===== src/rtl/add_resp_pkg.sv =====
// Shared types and the reference sum used by the responder and its scoreboard.
package add_resp_pkg;

   localparam int ADD_W     = 4;
   localparam int ADD_DEPTH = 4;

   typedef logic [ADD_W-1:0] operand_t;
   typedef logic [ADD_W:0]   sum_t;

   // Zero-extend before adding so the carry lands in the extra sum bit.
   function automatic sum_t add_ref(input operand_t a, input operand_t b);
      return sum_t'(a) + sum_t'(b);
   endfunction

endpackage


===== src/rtl/add_resp_fifo.sv =====
// In-order result buffer with an explicit occupancy count and a registered head.
module sync_fifo #(
   parameter int WIDTH = 5,
   parameter int DEPTH = 4
) (
   input  logic                     clk,
   input  logic                     rst,
   input  logic                     push,
   input  logic                     pop,
   input  logic [WIDTH-1:0]         din,
   output logic [WIDTH-1:0]         dout,
   output logic                     full,
   output logic                     empty,
   output logic [$clog2(DEPTH):0]   level
);

   localparam int PTR_W = $clog2(DEPTH);
   localparam int LVL_W = PTR_W + 1;

   logic [WIDTH-1:0] mem_q [DEPTH];
   logic [WIDTH-1:0] mem_d [DEPTH];
   logic [PTR_W-1:0] rd_ptr_q, rd_ptr_d, wr_ptr_q, wr_ptr_d;
   logic [LVL_W-1:0] level_q, level_d;
   logic [WIDTH-1:0] dout_q, dout_d;
   logic             do_push, do_pop;

   assign full    = (level_q == LVL_W'(DEPTH));
   assign empty   = (level_q == '0);
   assign do_push = push && !full;
   assign do_pop  = pop && !empty;
   assign dout    = dout_q;
   assign level   = level_q;

   always_comb begin
      mem_d    = mem_q;
      wr_ptr_d = wr_ptr_q;
      rd_ptr_d = rd_ptr_q;
      level_d  = level_q;
      if (do_push) begin
         mem_d[wr_ptr_q] = din;
         wr_ptr_d        = wr_ptr_q + PTR_W'(1);
      end
      if (do_pop) begin
         rd_ptr_d = rd_ptr_q + PTR_W'(1);
      end
      case ({do_push, do_pop})
         2'b10:   level_d = level_q + LVL_W'(1);
         2'b01:   level_d = level_q - LVL_W'(1);
         default: level_d = level_q;
      endcase
      // The head is precomputed so dout never shows a stale slot; when the
      // entry being written becomes the new head, take it straight from din.
      if (level_d == '0) begin
         dout_d = '0;
      end else if (do_push && (wr_ptr_q == rd_ptr_d)) begin
         dout_d = din;
      end else begin
         dout_d = mem_q[rd_ptr_d];
      end
   end

   always_ff @(posedge clk) begin
      if (rst) begin
         rd_ptr_q <= '0;
         wr_ptr_q <= '0;
         level_q  <= '0;
         dout_q   <= '0;
      end else begin
         rd_ptr_q <= rd_ptr_d;
         wr_ptr_q <= wr_ptr_d;
         level_q  <= level_d;
         dout_q   <= dout_d;
      end
   end

   always_ff @(posedge clk) begin
      mem_q <= mem_d;
   end

endmodule


===== src/rtl/add_resp.sv =====
// Operand/sum responder: adds accepted pairs, buffers sums in order and
// keeps wrapping accept/retire counters.
module add_resp
   import add_resp_pkg::*;
#(
   parameter int WIDTH = ADD_W,
   parameter int DEPTH = ADD_DEPTH,
   parameter int CNT_W = 8
) (
   input  logic                     clk,
   input  logic                     rst,
   input  logic                     in_valid,
   output logic                     in_ready,
   input  logic [WIDTH-1:0]         a,
   input  logic [WIDTH-1:0]         b,
   output logic                     out_valid,
   input  logic                     out_ready,
   output logic [WIDTH:0]           y,
   output logic [CNT_W-1:0]         acc_cnt,
   output logic [CNT_W-1:0]         ret_cnt,
   output logic [$clog2(DEPTH):0]   level
);

   logic [WIDTH:0]   sum;
   logic             full, empty, push, pop;
   logic [CNT_W-1:0] acc_cnt_q, acc_cnt_d, ret_cnt_q, ret_cnt_d;

   generate
      if (WIDTH == ADD_W) begin : g_ref_add
         assign sum = add_ref(a, b);
      end else begin : g_gen_add
         assign sum = (WIDTH+1)'(a) + (WIDTH+1)'(b);
      end
   endgenerate

   assign in_ready  = !full;
   assign out_valid = !empty;
   assign push      = in_valid && in_ready;
   assign pop       = out_valid && out_ready;

   sync_fifo #(
      .WIDTH (WIDTH + 1),
      .DEPTH (DEPTH)
   ) u_fifo (
      .clk   (clk),
      .rst   (rst),
      .push  (push),
      .pop   (pop),
      .din   (sum),
      .dout  (y),
      .full  (full),
      .empty (empty),
      .level (level)
   );

   always_comb begin
      acc_cnt_d = acc_cnt_q;
      ret_cnt_d = ret_cnt_q;
      if (push) acc_cnt_d = acc_cnt_q + CNT_W'(1);
      if (pop)  ret_cnt_d = ret_cnt_q + CNT_W'(1);
   end

   always_ff @(posedge clk) begin
      if (rst) begin
         acc_cnt_q <= '0;
         ret_cnt_q <= '0;
      end else begin
         acc_cnt_q <= acc_cnt_d;
         ret_cnt_q <= ret_cnt_d;
      end
   end

   assign acc_cnt = acc_cnt_q;
   assign ret_cnt = ret_cnt_q;

endmodule


===== config.mk =====
export PLATFORM = ihp-sg13g2
export DESIGN_NAME = add_resp
export DESIGN_NICKNAME = d
export VERILOG_FILES = /design/src/rtl/add_resp_pkg.sv /design/src/rtl/add_resp_fifo.sv /design/src/rtl/add_resp.sv
export SDC_FILE = /design/constraint.sdc
export NUM_CORES = 1
export LEC_CHECK = 0
export CAP_MARGIN = 20
export CORE_AREA = 17 17 127 130
export DETAILED_ROUTE_END_ITERATION = 8
export DIE_AREA = 0 0 144 147
export DONT_BUFFER_PORTS = 1
export GPL_TIMING_DRIVEN = 0
export PLACE_DENSITY = 0.51
export SETUP_SLACK_MARGIN = 0.2
export SLEW_MARGIN = 0
export SYNTH_ARGS = -nofsm -noshare
export SYNTH_HDL_FRONTEND = slang
export SYNTH_SLANG_ARGS = --single-unit

===== constraint.sdc =====
create_clock -name clk -period 2.1 [get_ports clk]
set_input_delay 0 -clock clk [delete_from_list [all_inputs] [get_ports clk]]
set_output_delay 0 -clock clk [all_outputs]
set_load 0.01 [all_outputs]

# Word-level counts from Yosys, hierarchy flattened
# Cells that the tools add are included.
[totals] input_bits=12 ramBits=0 ff_bits=48 latch_bits=0 n_memories=0 rom_bits=0
[classes] bitwise_logic=2 muxes=9 n_lt_le_gt_ge=3 n_reduce_logical=11 addsub=7 n_div=0 n_eq_ne=4 shift=0 mul=0
[ops] operator="$bwmux W20" n=1
[ops] operator="$mux W5" n=4
[ops] operator="$add A8 B1 Y8 const B" n=2
[ops] operator="$bmux W5 S2" n=1
[ops] operator="$demux W5 S2" n=1
[ops] operator="$ge A3 B3 Y1 const B" n=2
[ops] operator="$logic_and A1 B1 Y1" n=6
[ops] operator="$logic_not A3 Y1" n=2
[ops] operator="$not A2 Y3" n=2
[ops] operator="$pmux W3 S2" n=1
[ops] operator="$add A4 B4 Y5" n=1
[ops] operator="$add A2 B1 Y2 const B" n=2
[ops] operator="$add A3 B1 Y3 const B" n=1
[ops] operator="$eq A3 B3 Y1 const B" n=1
[ops] operator="$lt A3 B1 Y1 const B" n=1
[ops] operator="$sub A3 B1 Y3 const B" n=1
[ops] operator="$eq A2 B1 Y1 const B" n=1
[ops] operator="$eq A2 B2 Y1" n=1
[ops] operator="$eq A2 B2 Y1 const B" n=1
[ops] operator="$logic_not A1 Y1" n=2
[ops] operator="$mux W2" n=1
[ops] operator="$reduce_or A2 Y1" n=1

# Logic depth before layout (Yosys ltp)
# Gate-level depths: netlist of the first run.
[logic_depth] depth_word=10 mapped_depth=9 depth_no_buf=6

# By module
# Synthesis of the first run repeated with hierarchy kept, for this count alone.
[hier_totals] hier_cells=292 hier_area_um2=4884.3
[modules_own_cells] mod="sync_fifo" instances=1 area_each_um2=3224.2 cells_per_inst=190 seq_area_each_um2=1567.6
[modules_own_cells] mod="add_resp" instances=1 area_each_um2=1660.2 cells_per_inst=102 seq_area_each_um2=783.8

# Worst setup path before layout of the first run
# Ideal clock, no wire load.
[synth_path] path_kind="reg-to-reg" start="reg u_fifo.level_q[0], in the netlist u_fifo.level[0]" end="reg u_fifo.dout_q[0], in the netlist u_fifo.dout[0]" path_stages_with_launch=10 arrival_time_ps=1215 setup_slack_ps=763 period_less_slack_ps=1337 path_cell_list="dfrbpq_1 buf_16 or3_1 buf_8 nand4_1 and3_1 o21ai_1 or2_1 buf_2 o21ai_1"
[synth_via] elab_chain_len=10
[synth_rtl] item="start, declared" line_no="add_resp_fifo.sv:23" rtl="logic [LVL_W-1:0] level_q, level_d;"
[synth_rtl] item="start signal, assigned" line_no="add_resp_fifo.sv:71" rtl="level_q <= level_d;"
[synth_rtl] item="$logic_not A3 Y1 *" line_no="add_resp_fifo.sv:28" rtl="assign empty = (level_q == '0);"
[synth_rtl] item="$logic_not A1 Y1 *" line_no="add_resp.sv:37" rtl="assign out_valid = !empty;"
[synth_rtl] item="via out_valid" line_no="add_resp.sv:16" rtl="output logic out_valid,"
[synth_rtl] item="$logic_and A1 B1 Y1" line_no="add_resp.sv:39" rtl="assign pop = out_valid && out_ready;"
[synth_rtl] item="$logic_and A1 B1 Y1 *" line_no="add_resp_fifo.sv:30" rtl="assign do_pop = pop && !empty;"
[synth_rtl] item="$mux W2" line_no="add_resp_fifo.sv:43" rtl="if (do_pop) begin"
[synth_rtl] item="$not A2 Y3 (not written as such)" line_no="add_resp_fifo.sv:58" rtl="dout_d = mem_q[rd_ptr_d];"
[synth_rtl] item="$bmux W5 S2" line_no="add_resp_fifo.sv:58"
[synth_rtl] item="$mux W5 (not written as such) (2 in a row)" line_no="add_resp_fifo.sv:58"
[synth_rtl] item="$mux W5" line_no="add_resp_fifo.sv:55" rtl="end else if (do_push && (wr_ptr_q == rd_ptr_d)) begin"
[synth_rtl] item="end signal, assigned" line_no="add_resp_fifo.sv:72" rtl="dout_q <= dout_d;"
[synth_rtl] item="end, declared" line_no="add_resp_fifo.sv:24" rtl="logic [WIDTH-1:0] dout_q, dout_d;"
# The timed path passes the listed nets; every way through them passes the cells marked *. The select of a mux whose other input is x is not followed.
# A chain may end at the register's enable or synchronous reset.

# Worst setup path after layout of the first run
[layout_path] start="reg u_fifo.level_q[0], in the netlist u_fifo.level[0]" end="reg u_fifo.mem_q[18] in the netlist's numbering"
[layout_via] elab_chain_len=4
[layout_rtl] item="$eq A3 B3 Y1 *" line_no="add_resp_fifo.sv:27" rtl="assign full = (level_q == LVL_W'(DEPTH));"
[layout_rtl] item="$logic_not A1 Y1 *" line_no="add_resp_fifo.sv:29, add_resp.sv:36"
[layout_rtl] item="$logic_and A1 B1 Y1" line_no="add_resp.sv:38" rtl="assign push = in_valid && in_ready;"
[layout_rtl] item="$logic_and A1 B1 Y1 *" line_no="add_resp_fifo.sv:29" rtl="assign do_push = push && !full;"
[layout_rtl] item="end signal, assigned" line_no="add_resp_fifo.sv:77" rtl="mem_q <= mem_d;"
[layout_rtl] item="end, declared" line_no="add_resp_fifo.sv:20" rtl="logic [WIDTH-1:0] mem_q [DEPTH];"
# Mark *: on every way between the ends. The rest lies on a longest branch, timed or not.

==> results.tsv, run 1 <==
stage	metric	value	unit
worst_setup_path	crit path DAT	1.79	ns
global_route	gr usage total	5.42	%
synthesis	area leader, netlist	dfrbpq_1	
floorplan	CORE AREA	0.0120	mm²
routing	wire length on Metal2	4.28	mm
sta	final slew viol count	0	
worst_setup_path	R2R setup slack	0.43	ns
worst_hold_path	Hold Path End	u_fifo.level[1]	
sta	fin crit period	1.67	ns
synthesis	#FFs+latches synth	48	
synthesis	Yosys top cell area share	49.7	%
layout	fraction of layout cells with a size suffix above 1	4.92	%
routing	initial drt markers	104	
worst_hold_path	HP Start	out_ready	
global_route	number of global-route vias before repair	1986	
synthesis	Synth top cells by count	dfrbpq_1 (48), nor2_1 (29), nand2_1 (25), o21ai_1 (23), xor2_1 (17)	
routing	DRC viols	0	
worst_setup_path	CP startpoint kind	register	
worst_hold_path	worst min path class	in -> reg	
sta	Hold Vio Cnt, Final	0	
worst_hold_path	WHS Path Cells	6	
pwr	Power Density	467	mW/mm²
synthesis	top-count cell post-synth	dfrbpq_1	
floorplan	Die ar.	0.0212	mm²
synthesis	top cells by area, synth	dfrbpq_1 (50%), mux4_1 (8.1%), xor2_1 (5.2%)	
sta	Final Skew	0.00670	ns
worst_setup_path	Worst EP required	2.22	ns
worst_setup_path	Worst path depth	7	
sta	max-fanout violation count	0	
clock_tree	CTS Buffer Depth	2	
worst_setup_path	CP most frequent cell	buf_1	
sta	TNS Setup	0	ns
floorplan	Die Ht	147	µm
placement	DPL Wire Length	5.92	mm
sta	Setup-failing EPs final	0	
routing	DR WL Metal4	132	µm
floorplan	Rows	29	
layout	ANT cells	0	
worst_setup_path	reg2reg start	u_fifo.level[0]	
global_route	pin count of the biggest net entering global routing	10	
synthesis	Main synth FF type	dfrbpq_1	
synthesis	Syn Area/Cell	18.8	µm²
clock_tree	clock slew at reported path FFs	0.05	ns
sta	Fmax	599	MHz
clock_tree	CTS Buf Count	9	
global_route	first-pass GRT wire length	12.6	mm
clock_tree	CTS H-tree depth	3	
sta	worst-margin pin slew	0.601	ns
synthesis	library cells used by synthesis	28	
placement	PortBufs	0	
worst_setup_path	Worst R2R Path Depth	7	
synthesis	sequential element share of the synthesized area	49.7	%
sta	Tcrit/Tclk final	79.5	%
worst_setup_path	reg-to-reg endpoint	u_fifo.mem_q[18]	
pwr	VDD IR max	12.5	mV
job	max-cap viol count	0	
clock_tree	CTS sink cnt	48	
worst_setup_path	CP max stage cell	nor3_1	
floorplan	die extent in x	144	µm
clock_tree	CTS root buffer	buf_4	
routing	DR WL/cell	24.0	µm
layout	fin util	44.8	%
run_status	status	finished clean	
synthesis	cell area after synthesis	0.00473	mm²
routing	DR vias/cell	5.69	
worst_setup_path	Bufs and invs on worst path	3	
routing	Routed WL	7.79	mm
worst_setup_path	top cell family by delay on the critical path	simple AND/OR/NAND/NOR gates	
clock_tree	TritonCTS clock tree	built	
pwr	Leak	439	nW
worst_setup_path	critical path class	reg -> reg	
layout	Final nets	339	
global_route	total congestion overflow	0	
synthesis	Mapped Cells	252	
synthesis	Ys Warns	1	
layout	Syn-to-layout area delta	13.5	%
routing	Metal3 Routed Length	3.38	mm
worst_setup_path	critical-path maximum fanout	8	
floorplan	Well Taps	0	
routing	ANT nets after route	0	
sta	Slew headroom	76.0	%
worst_setup_path	CP endpoint kind	register	
routing	Detailed Routing Iterations Pass 1	4	
worst_setup_path	CP max stage delay	0.50	ns
floorplan	Starting Density	39.4	%
global_route	initial antenna violation count	0	
clock_tree	Worst-Skew Late Latency	0.24	ns
routing	Vias	1849	
worst_setup_path	critical path cell sequence	buf_16 > buf_1 > or2_1 > o21ai_1 > buf_1 > nor3_1 > mux2_1	
placement	gpl congestion	0.484	
sta	unrepaired setup endpoints after global routing	false	
floorplan	num ports	38	
## worst max-delay path by stage
stage | start | end | slack, ns
after global placement | u_fifo.level[1] | u_fifo.mem_q[18] | 0.47
after global routing | u_fifo.level[0] | u_fifo.mem_q[16] | 0.28
after detailed placement | u_fifo.level[0] | u_fifo.dout[0] | 0.32
final | u_fifo.level[0] | u_fifo.mem_q[18] | 0.43
after CTS | u_fifo.level[0] | u_fifo.dout[1] | 0.29
after floorplan | u_fifo.level[0] | u_fifo.dout[0] | 0.76
## report_power, final
group | switching, mW | total (mW) | internal (mW)
sequential | 0.0918 | 1.57 | 1.48
combinational | 0.238 | 0.574 | 0.337
clock | 0.203 | 0.361 | 0.158
total | 0.532 | 2.51 | 1.98
## cell usage in the layout, fill, tap and decap left out, types with 9 or more instances in the layout
cell	synthesis	layout
o21ai_1	23	23
mux2_1	9	9
a21oi_1	11	11
tiehi	1	48
xor2_1	17	17
nor2_1	29	29
mux4_1	10	10
xnor2_1	12	12
buf_1	9	21
dfrbpq_1	48	48
buf_4	0	9
nand2_1	25	25
nand3_1	11	11
## kinds of logic (layout without fill, tap and decap cells)
group	count (synthesis)	after routing	synth area share, %
AOI/OAI and AO/OA	40	40	8.09
xor gates and xnor gates	29	29	8.90
buffers and inverters	24	50	5.64
DFF	48	48	49.7
muxes	19	19	11.5
other	1	48	0.153
and+or+nand+nor	91	91	16.0
## repair_timing
item | in CTS | in global routing
gates resized for setup | 0 | 0
hold buffers | 4 | 1
setup endpoints to repair | 0 | 5
setup buffers | 0 | 2
endpoints found under the hold margin | 9 | 1
## sequential cells by signal, summed over array words and instances, names as in the netlist
register and count:
u_fifo.level 3, u_fifo.rd_ptr_q 2, ret_cnt 8, u_fifo.mem_q 20, u_fifo.dout 5, u_fifo.wr_ptr_q 2, acc_cnt 8
## layer usage
metal | track usage [%] | part of all wire, %
Metal2 | 13.9 | 55
Metal3 | 8.50 | 43
Metal4 | 0 | 1.7
Metal5 | 0 | 0
## cell type report
class | instances | area, µm²
Fill cell | 717 | 6620
Sequential cell | 48 | 2350
Multi-Input combinational cell | 179 | 2110
Tie cell | 48 | 348
Buffer | 16 | 223
Timing Repair Buffer | 17 | 169
Clock buffer | 9 | 131
Inverter | 8 | 43.5
## per-stage QoR
| step | total power, mW | setup slack, ns | cell area (µm²) | cells | hold slack (ns) |
|---|---|---|---|---|---|
| after floorplan | 2.05 | 0.763 | 5070 | 299 | 0.0527 |
| after detailed placement | 2.16 | 0.319 | 5150 | 309 | 0.0589 |
| after global routing | 2.65 | 0.276 | 5370 | 325 | 0.00526 |
| after global placement | 2.15 | 0.475 | 5070 | 299 | 0.0579 |
| final | 2.51 | 0.430 | 5370 | 325 | 0.0116 |
| after CTS | 2.53 | 0.294 | 5340 | 322 | 0.000938 |
## worst min-delay path, stage by stage
cell and delay (ns):
inv_1 0.03, nor3_1 0.04, a21oi_1 0.04, nor2_1 0.03, a21oi_1 0.05, nor2_1 0.03
Note: power is estimated with default switching activity, not from simulation.
==> inputs of run 2 (changes only) <==
Clock period 2.1 ns to 1.65 ns, I/O delays scaled along.
==> results.tsv, run 2 (synthesis gave the netlist of run 1 again) <==
stage	metric	value	unit	change
run_status	status	finished clean		unchanged
sta	Tcrit/Tclk final	87.5	%	was 79.5%
worst_hold_path	WHS Path Cells	4		was 6
floorplan	Well Taps	0		unchanged
worst_setup_path	CP endpoint kind	register		unchanged
layout	post-route cell area	0.00551	mm²	was 0.00537 mm²
pwr	Overall Power	3.24	mW	was 2.51 mW
sta	Hold Vio Cnt, Final	0		unchanged
placement	dpl cells	309		unchanged
floorplan	Starting Density	39.4	%	unchanged
layout	max reg flops	20		unchanged
worst_setup_path	CP startpoint kind	register		unchanged
global_route	total congestion overflow	0		unchanged
layout	fraction of layout cells with a size suffix above 1	9.48	%	was 4.92%
global_route	pin count of the biggest net entering global routing	10		unchanged
floorplan	num ports	38		unchanged
worst_setup_path	critical-path maximum fanout	7		was 8
worst_setup_path	reg-to-reg endpoint	u_fifo.dout[3]		was u_fifo.mem_q[18]
routing	Routed WL	7.93	mm	was 7.79 mm
layout	most frequent cells in the layout	tiehi (48), dfrbpq_1 (45), nor2_1 (29), nand2_1 (24), o21ai_1 (23)		was dfrbpq_1 (48), tiehi (48), nor2_1 (29), nand2_1 (25), o21ai_1 (23)
worst_setup_path	reg2reg start	u_fifo.level[0]		unchanged
routing	initial drt markers	93		was 104
pwr	Leak	434	nW	was 439 nW
clock_tree	Worst-Skew Late Latency	0.24	ns	about the same
worst_setup_path	R2R setup slack	0.21	ns	was 0.43 ns
global_route	number of global-route vias before repair	2012		was 1986
placement	DPL Wire Length	5.92	mm	unchanged
sta	Slew headroom	86.9	%	was 76.0%
worst_hold_path	worst min path class	in -> reg		unchanged
placement	PortBufs	0		unchanged
floorplan	Die Ht	147	µm	unchanged
clock_tree	CTS Buf Count	9		unchanged
sta	Fmax	693	MHz	was 599 MHz
clock_tree	CTS Buffer Depth	2		unchanged
sta	worst-margin pin slew	0.327	ns	was 0.601 ns
global_route	gr usage total	5.48	%	was 5.42%
worst_hold_path	HP Start	out_ready		unchanged
routing	highest routed layer	Metal4		unchanged
clock_tree	clock slew at reported path FFs	0.04	ns	was 0.05 ns
routing	DR vias/cell	5.64		was 5.69
floorplan	CORE AREA	0.0120	mm²	unchanged
layout	post-route insts no fill	327		was 325
clock_tree	CTS H-tree depth	3		unchanged
worst_setup_path	crit path DAT	1.54	ns	was 1.79 ns
global_route	first-pass GRT wire length	12.8	mm	was 12.6 mm
sta	Final Skew	0.00613	ns	was 0.00670 ns
sta	Setup-failing EPs final	0		unchanged
layout	ANT cells	0		unchanged
worst_hold_path	Hold Path End	u_fifo.level[2]		was u_fifo.level[1]
sta	final slew viol count	0		unchanged
pwr	Power Density	588	mW/mm²	was 467 mW/mm²
clock_tree	CTS sink cnt	48		unchanged
routing	DR WL/cell	24.3	µm	was 24.0 µm
clock_tree	TritonCTS clock tree	built		unchanged
routing	wire length on Metal2	4.48	mm	was 4.28 mm
routing	ANT nets after route	0		unchanged
sta	setup ws final	0.206	ns	was 0.430 ns
placement	Placement Setup Slack	-0.131	ns	was 0.319 ns
job	max-cap viol count	0		unchanged
layout	Syn-to-layout area delta	16.5	%	was 13.5%
routing	DR WL Metal4	19	µm	was 132 µm
routing	DRC viols	0		unchanged
floorplan	Die ar.	0.0212	mm²	unchanged
layout	Reg with most FFs	u_fifo.mem_q		unchanged
worst_setup_path	Worst R2R Path Depth	10		was 7
routing	Vias	1844		was 1849
sta	max-fanout violation count	0		unchanged
floorplan	die extent in x	144	µm	unchanged
sta	fin crit period	1.44	ns	was 1.67 ns
layout	commonest non-fill, non-tap cell in the layout	tiehi		
pwr	VDD IR max	10.4	mV	was 12.5 mV
floorplan	Rows	29		unchanged
layout	fin util	45.9	%	was 44.8%
global_route	initial antenna violation count	0		unchanged
placement	gpl congestion	0.484		unchanged
layout	Final nets	341		was 339
worst_setup_path	critical path class	reg -> reg		unchanged
sta	unrepaired setup endpoints after global routing	true		was false
worst_setup_path	Worst EP required	1.74	ns	was 2.22 ns
routing	Detailed Routing Iterations Pass 1	4		unchanged
placement	Post-DP Area	0.00515	mm²	unchanged
clock_tree	CTS root buffer	buf_4		unchanged
routing	Metal3 Routed Length	3.44	mm	was 3.38 mm
run 2: metrics by stage:
stage,hold WS [ns],TNS [ns]
after floorplan,0.0527,0
after global placement,0.0579,0
after detailed placement,0.0589,-1.18
after CTS,0.00108,0
after global routing,0.00142,0
final,0.0169,0
run 2: worst max-delay path, cell delays in order, from the launching register on:
cell and delay [ns]:
dfrbpq_2 0.23, buf_16 0.09, buf_16 0.06, or3_1 0.09, buf_8 0.09, nand4_1 0.17
and3_1 0.12, o21ai_1 0.15, buf_2 0.14, nand3_1 0.09, o21ai_1 0.07
run 2: worst max path at each step:
| stage | cells past startpoint | slack (ns) | start | endpoint |
|---|---|---|---|---|
| after floorplan | 9 | 0.31 | u_fifo.level[0] | u_fifo.dout[0] |
| after global placement | 5 | 0.02 | u_fifo.level[1] | u_fifo.mem_q[18] |
| after detailed placement | 10 | -0.13 | u_fifo.level[0] | u_fifo.dout[0] |
| after CTS | 10 | 0.21 | u_fifo.level[0] | u_fifo.mem_q[9] |
| after global routing | 10 | 0.01 | u_fifo.level[0] | u_fifo.dout[1] |
| final | 10 | 0.21 | u_fifo.level[0] | u_fifo.dout[3] |
run 2: power by group:
group	internal, mW	switching, mW
clock	0.201	0.255
sequential	1.89	0.116
combinational	0.465	0.317
total	2.55	0.688
run 2: per-layer routing:
layer   up-vias  global-route usage (%)
Metal4        0                       0
Metal5        -                       0
Metal2      825                    14.1
Metal1     1013                       -
Metal3        6                    8.56
run 2: area by class of cell:
cell class	instances	area [µm²]
Fill cell	716	6480
Sequential cell	48	2360
Multi-Input combinational cell	179	2120
Tie cell	48	348
Timing Repair Buffer	19	269
Buffer	16	247
Clock buffer	9	131
Inverter	8	43.5
run 2: timing repair:
item / in CTS / in global routing
setup buffers: 3 / 1
gates resized for setup: 15 / 8
hold endpoints to repair: 9 / 1
hold buffers: 4 / 1
endpoints found under the setup margin: 26 / 20
gates cloned: 0 / 0
pin swaps: 7 / 7
==> inputs of run 3 (changes only) <==
Clock period 1.65 ns to 1.4 ns, I/O delays scaled along.
==> results.tsv, run 3 (synthesis gave the netlist of run 1 again) <==
stage	metric	value	unit	change
pwr	Leak	413	nW	was 434 nW
worst_setup_path	critical path class	reg -> reg		unchanged
sta	Hold Vio Cnt, Final	0		unchanged
clock_tree	CTS root buffer	buf_4		unchanged
layout	Reg with most FFs	u_fifo.mem_q		unchanged
floorplan	Starting Density	39.4	%	unchanged
sta	Tcrit/Tclk final	96.2	%	was 87.5%
floorplan	Die Ht	147	µm	unchanged
layout	fin util	49.4	%	was 45.9%
routing	Routed WL	8.13	mm	was 7.93 mm
worst_setup_path	crit path DAT	1.43	ns	was 1.54 ns
routing	initial drt markers	89		was 93
layout	number of fill cells in the layout	693		was 716
routing	DR WL/cell	23.0	µm	was 24.3 µm
layout	most frequent cells in the layout	tiehi (48), dfrbpq_1 (45), buf_1 (30), nor2_1 (27), o21ai_1 (23)		was tiehi (48), dfrbpq_1 (45), nor2_1 (29), nand2_1 (24), o21ai_1 (23)
routing	highest routed layer	Metal4		unchanged
sta	final slew viol count	0		unchanged
layout	post-route insts no fill	354		was 327
floorplan	CORE AREA	0.0120	mm²	unchanged
placement	DPL Wire Length	5.87	mm	was 5.92 mm
routing	DR vias/cell	5.37		was 5.64
worst_setup_path	CP startpoint kind	register		unchanged
clock_tree	Worst-Skew Late Latency	0.23	ns	was 0.24 ns
routing	Vias	1901		was 1844
clock_tree	CTS H-tree depth	3		unchanged
global_route	first-pass GRT wire length	13.1	mm	was 12.8 mm
clock_tree	CTS sink cnt	48		unchanged
clock_tree	CTS Buf Count	9		unchanged
worst_setup_path	Worst R2R Path Depth	9		was 10
worst_hold_path	Hold Path End	u_fifo.mem_q[15]		was u_fifo.level[2]
layout	post-route cell area	0.00593	mm²	was 0.00551 mm²
routing	DR WL Metal4	68	µm	was 19 µm
placement	gpl congestion	0.493		was 0.484
sta	Setup-failing EPs final	0		unchanged
placement	PortBufs	0		unchanged
layout	multi-input logic area	0.00220	mm²	was 0.00212 mm²
routing	ANT nets after route	0		unchanged
layout	max reg flops	20		unchanged
global_route	gr usage total	5.55	%	was 5.48%
floorplan	Well Taps	0		unchanged
worst_hold_path	HP Start	b[0]		was out_ready
layout	fraction of layout cells with a size suffix above 1	18.6	%	was 9.48%
pwr	Overall Power	3.96	mW	was 3.24 mW
floorplan	Rows	29		unchanged
global_route	pin count of the biggest net entering global routing	9		was 10
sta	worst-margin pin slew	0.328	ns	was 0.327 ns
routing	Metal3 Routed Length	3.45	mm	was 3.44 mm
layout	Register Area	0.00236	mm²	unchanged
worst_hold_path	worst min path class	in -> reg		unchanged
floorplan	Die ar.	0.0212	mm²	unchanged
job	max-cap viol count	0		unchanged
worst_setup_path	Worst EP required	1.49	ns	was 1.74 ns
clock_tree	clock slew at reported path FFs	0.05	ns	was 0.04 ns
floorplan	num ports	38		unchanged
routing	DRC viols	0		unchanged
clock_tree	CTS Buffer Depth	2		unchanged
sta	Fmax	742	MHz	was 693 MHz
run_status	status	finished clean		unchanged
worst_setup_path	CP endpoint kind	register		unchanged
sta	max-fanout violation count	0		unchanged
sta	Hold Slack	0.0144	ns	was 0.0169 ns
placement	dpl cells	309		unchanged
routing	Detailed Routing Iterations Pass 1	4		unchanged
worst_setup_path	reg2reg start	u_fifo.level[0]		unchanged
worst_setup_path	R2R setup slack	0.05	ns	was 0.21 ns
routing	wire length on Metal2	4.61	mm	was 4.48 mm
global_route	number of global-route vias before repair	1954		was 2012
layout	Syn-to-layout area delta	25.3	%	was 16.5%
worst_setup_path	reg-to-reg endpoint	u_fifo.dout[2]		was u_fifo.dout[3]
clock_tree	TritonCTS clock tree	built		unchanged
floorplan	die extent in x	144	µm	unchanged
pwr	Power Density	667	mW/mm²	was 588 mW/mm²
sta	Slew headroom	86.9	%	about the same
global_route	total congestion overflow	0		unchanged
global_route	initial antenna violation count	0		unchanged
layout	Final nets	363		was 341
sta	fin crit period	1.35	ns	was 1.44 ns
sta	unrepaired setup endpoints after global routing	true		unchanged
worst_setup_path	critical-path maximum fanout	5		was 7
worst_hold_path	WHS Path Cells	3		was 4
sta	Final Skew	0.00515	ns	was 0.00613 ns
placement	Post-DP Area	0.00515	mm²	about the same
layout	ANT cells	0		unchanged
pwr	VDD IR max	5.88	mV	was 10.4 mV
layout	commonest non-fill, non-tap cell in the layout	tiehi		unchanged
run 3: changes by cell type in the layout (fill, tap and decap cells not counted), sizes merged:
cell	delta
buf	+28
dlygate4sd3	-1
run 3: worst max-delay path, cell delays in order, from the launching register on:
cell and delay [ns]:
dfrbpq_2 0.23, buf_16 0.09, buf_16 0.06, nor2_2 0.03
a221oi_1 0.20, and3_1 0.17, o21ai_1 0.08, or2_1 0.13
buf_8 0.09, o21ai_1 0.11
run 3: through the flow:
step | setup TNS (ns) | setup slack (ns)
final | 0 | 0.0529
after global routing | -0.216 | -0.0638
after CTS | 0 | 0.0177
after detailed placement | -4.00 | -0.283
after global placement | -1.03 | -0.130
after floorplan | 0 | 0.138
run 3: report_power, final:
part | total [mW] | internal [mW] | switching (mW)
Clock | 0.586 | 0.277 | 0.309
Combinational | 0.989 | 0.602 | 0.387
Sequential | 2.38 | 2.23 | 0.154
Total | 3.96 | 3.11 | 0.850
run 3: worst max path at each step:
stage / start / endpoint / slack, ns
after CTS: u_fifo.level[0] / u_fifo.dout[1] / 0.02
after detailed placement: u_fifo.level[0] / u_fifo.mem_q[18] / -0.28
after global routing: u_fifo.level[0] / u_fifo.dout[1] / -0.06
after global placement: u_fifo.level[0] / u_fifo.dout[0] / -0.13
final: u_fifo.level[0] / u_fifo.dout[2] / 0.05
after floorplan: u_fifo.level[0] / u_fifo.dout[3] / 0.14
run 3: per-layer routing:
layer | GRT usage, % | vias up
Metal5 | 0 | -
Metal4 | 0 | 0
Metal3 | 8.37 | 24
Metal2 | 14.7 | 814
Metal1 | - | 1063
run 3: timing repair:
item | 4_1_cts | 5_1_grt
hold buffers | 4 | 0
pin swaps | 10 | 14
hold endpoints to repair | 9 | 0
gates resized for setup | 26 | 40
setup buffers | 16 | 11
setup endpoints to repair | 35 | 30
run 3: layout make-up:
class	count	area share (%)
clock buffer	14	2.81
inverter	8	0.734
tie	48	5.87
timing repair buffer	41	9.27
sequential	48	39.7
buffer	16	4.50
multi-input combinational	179	37.1
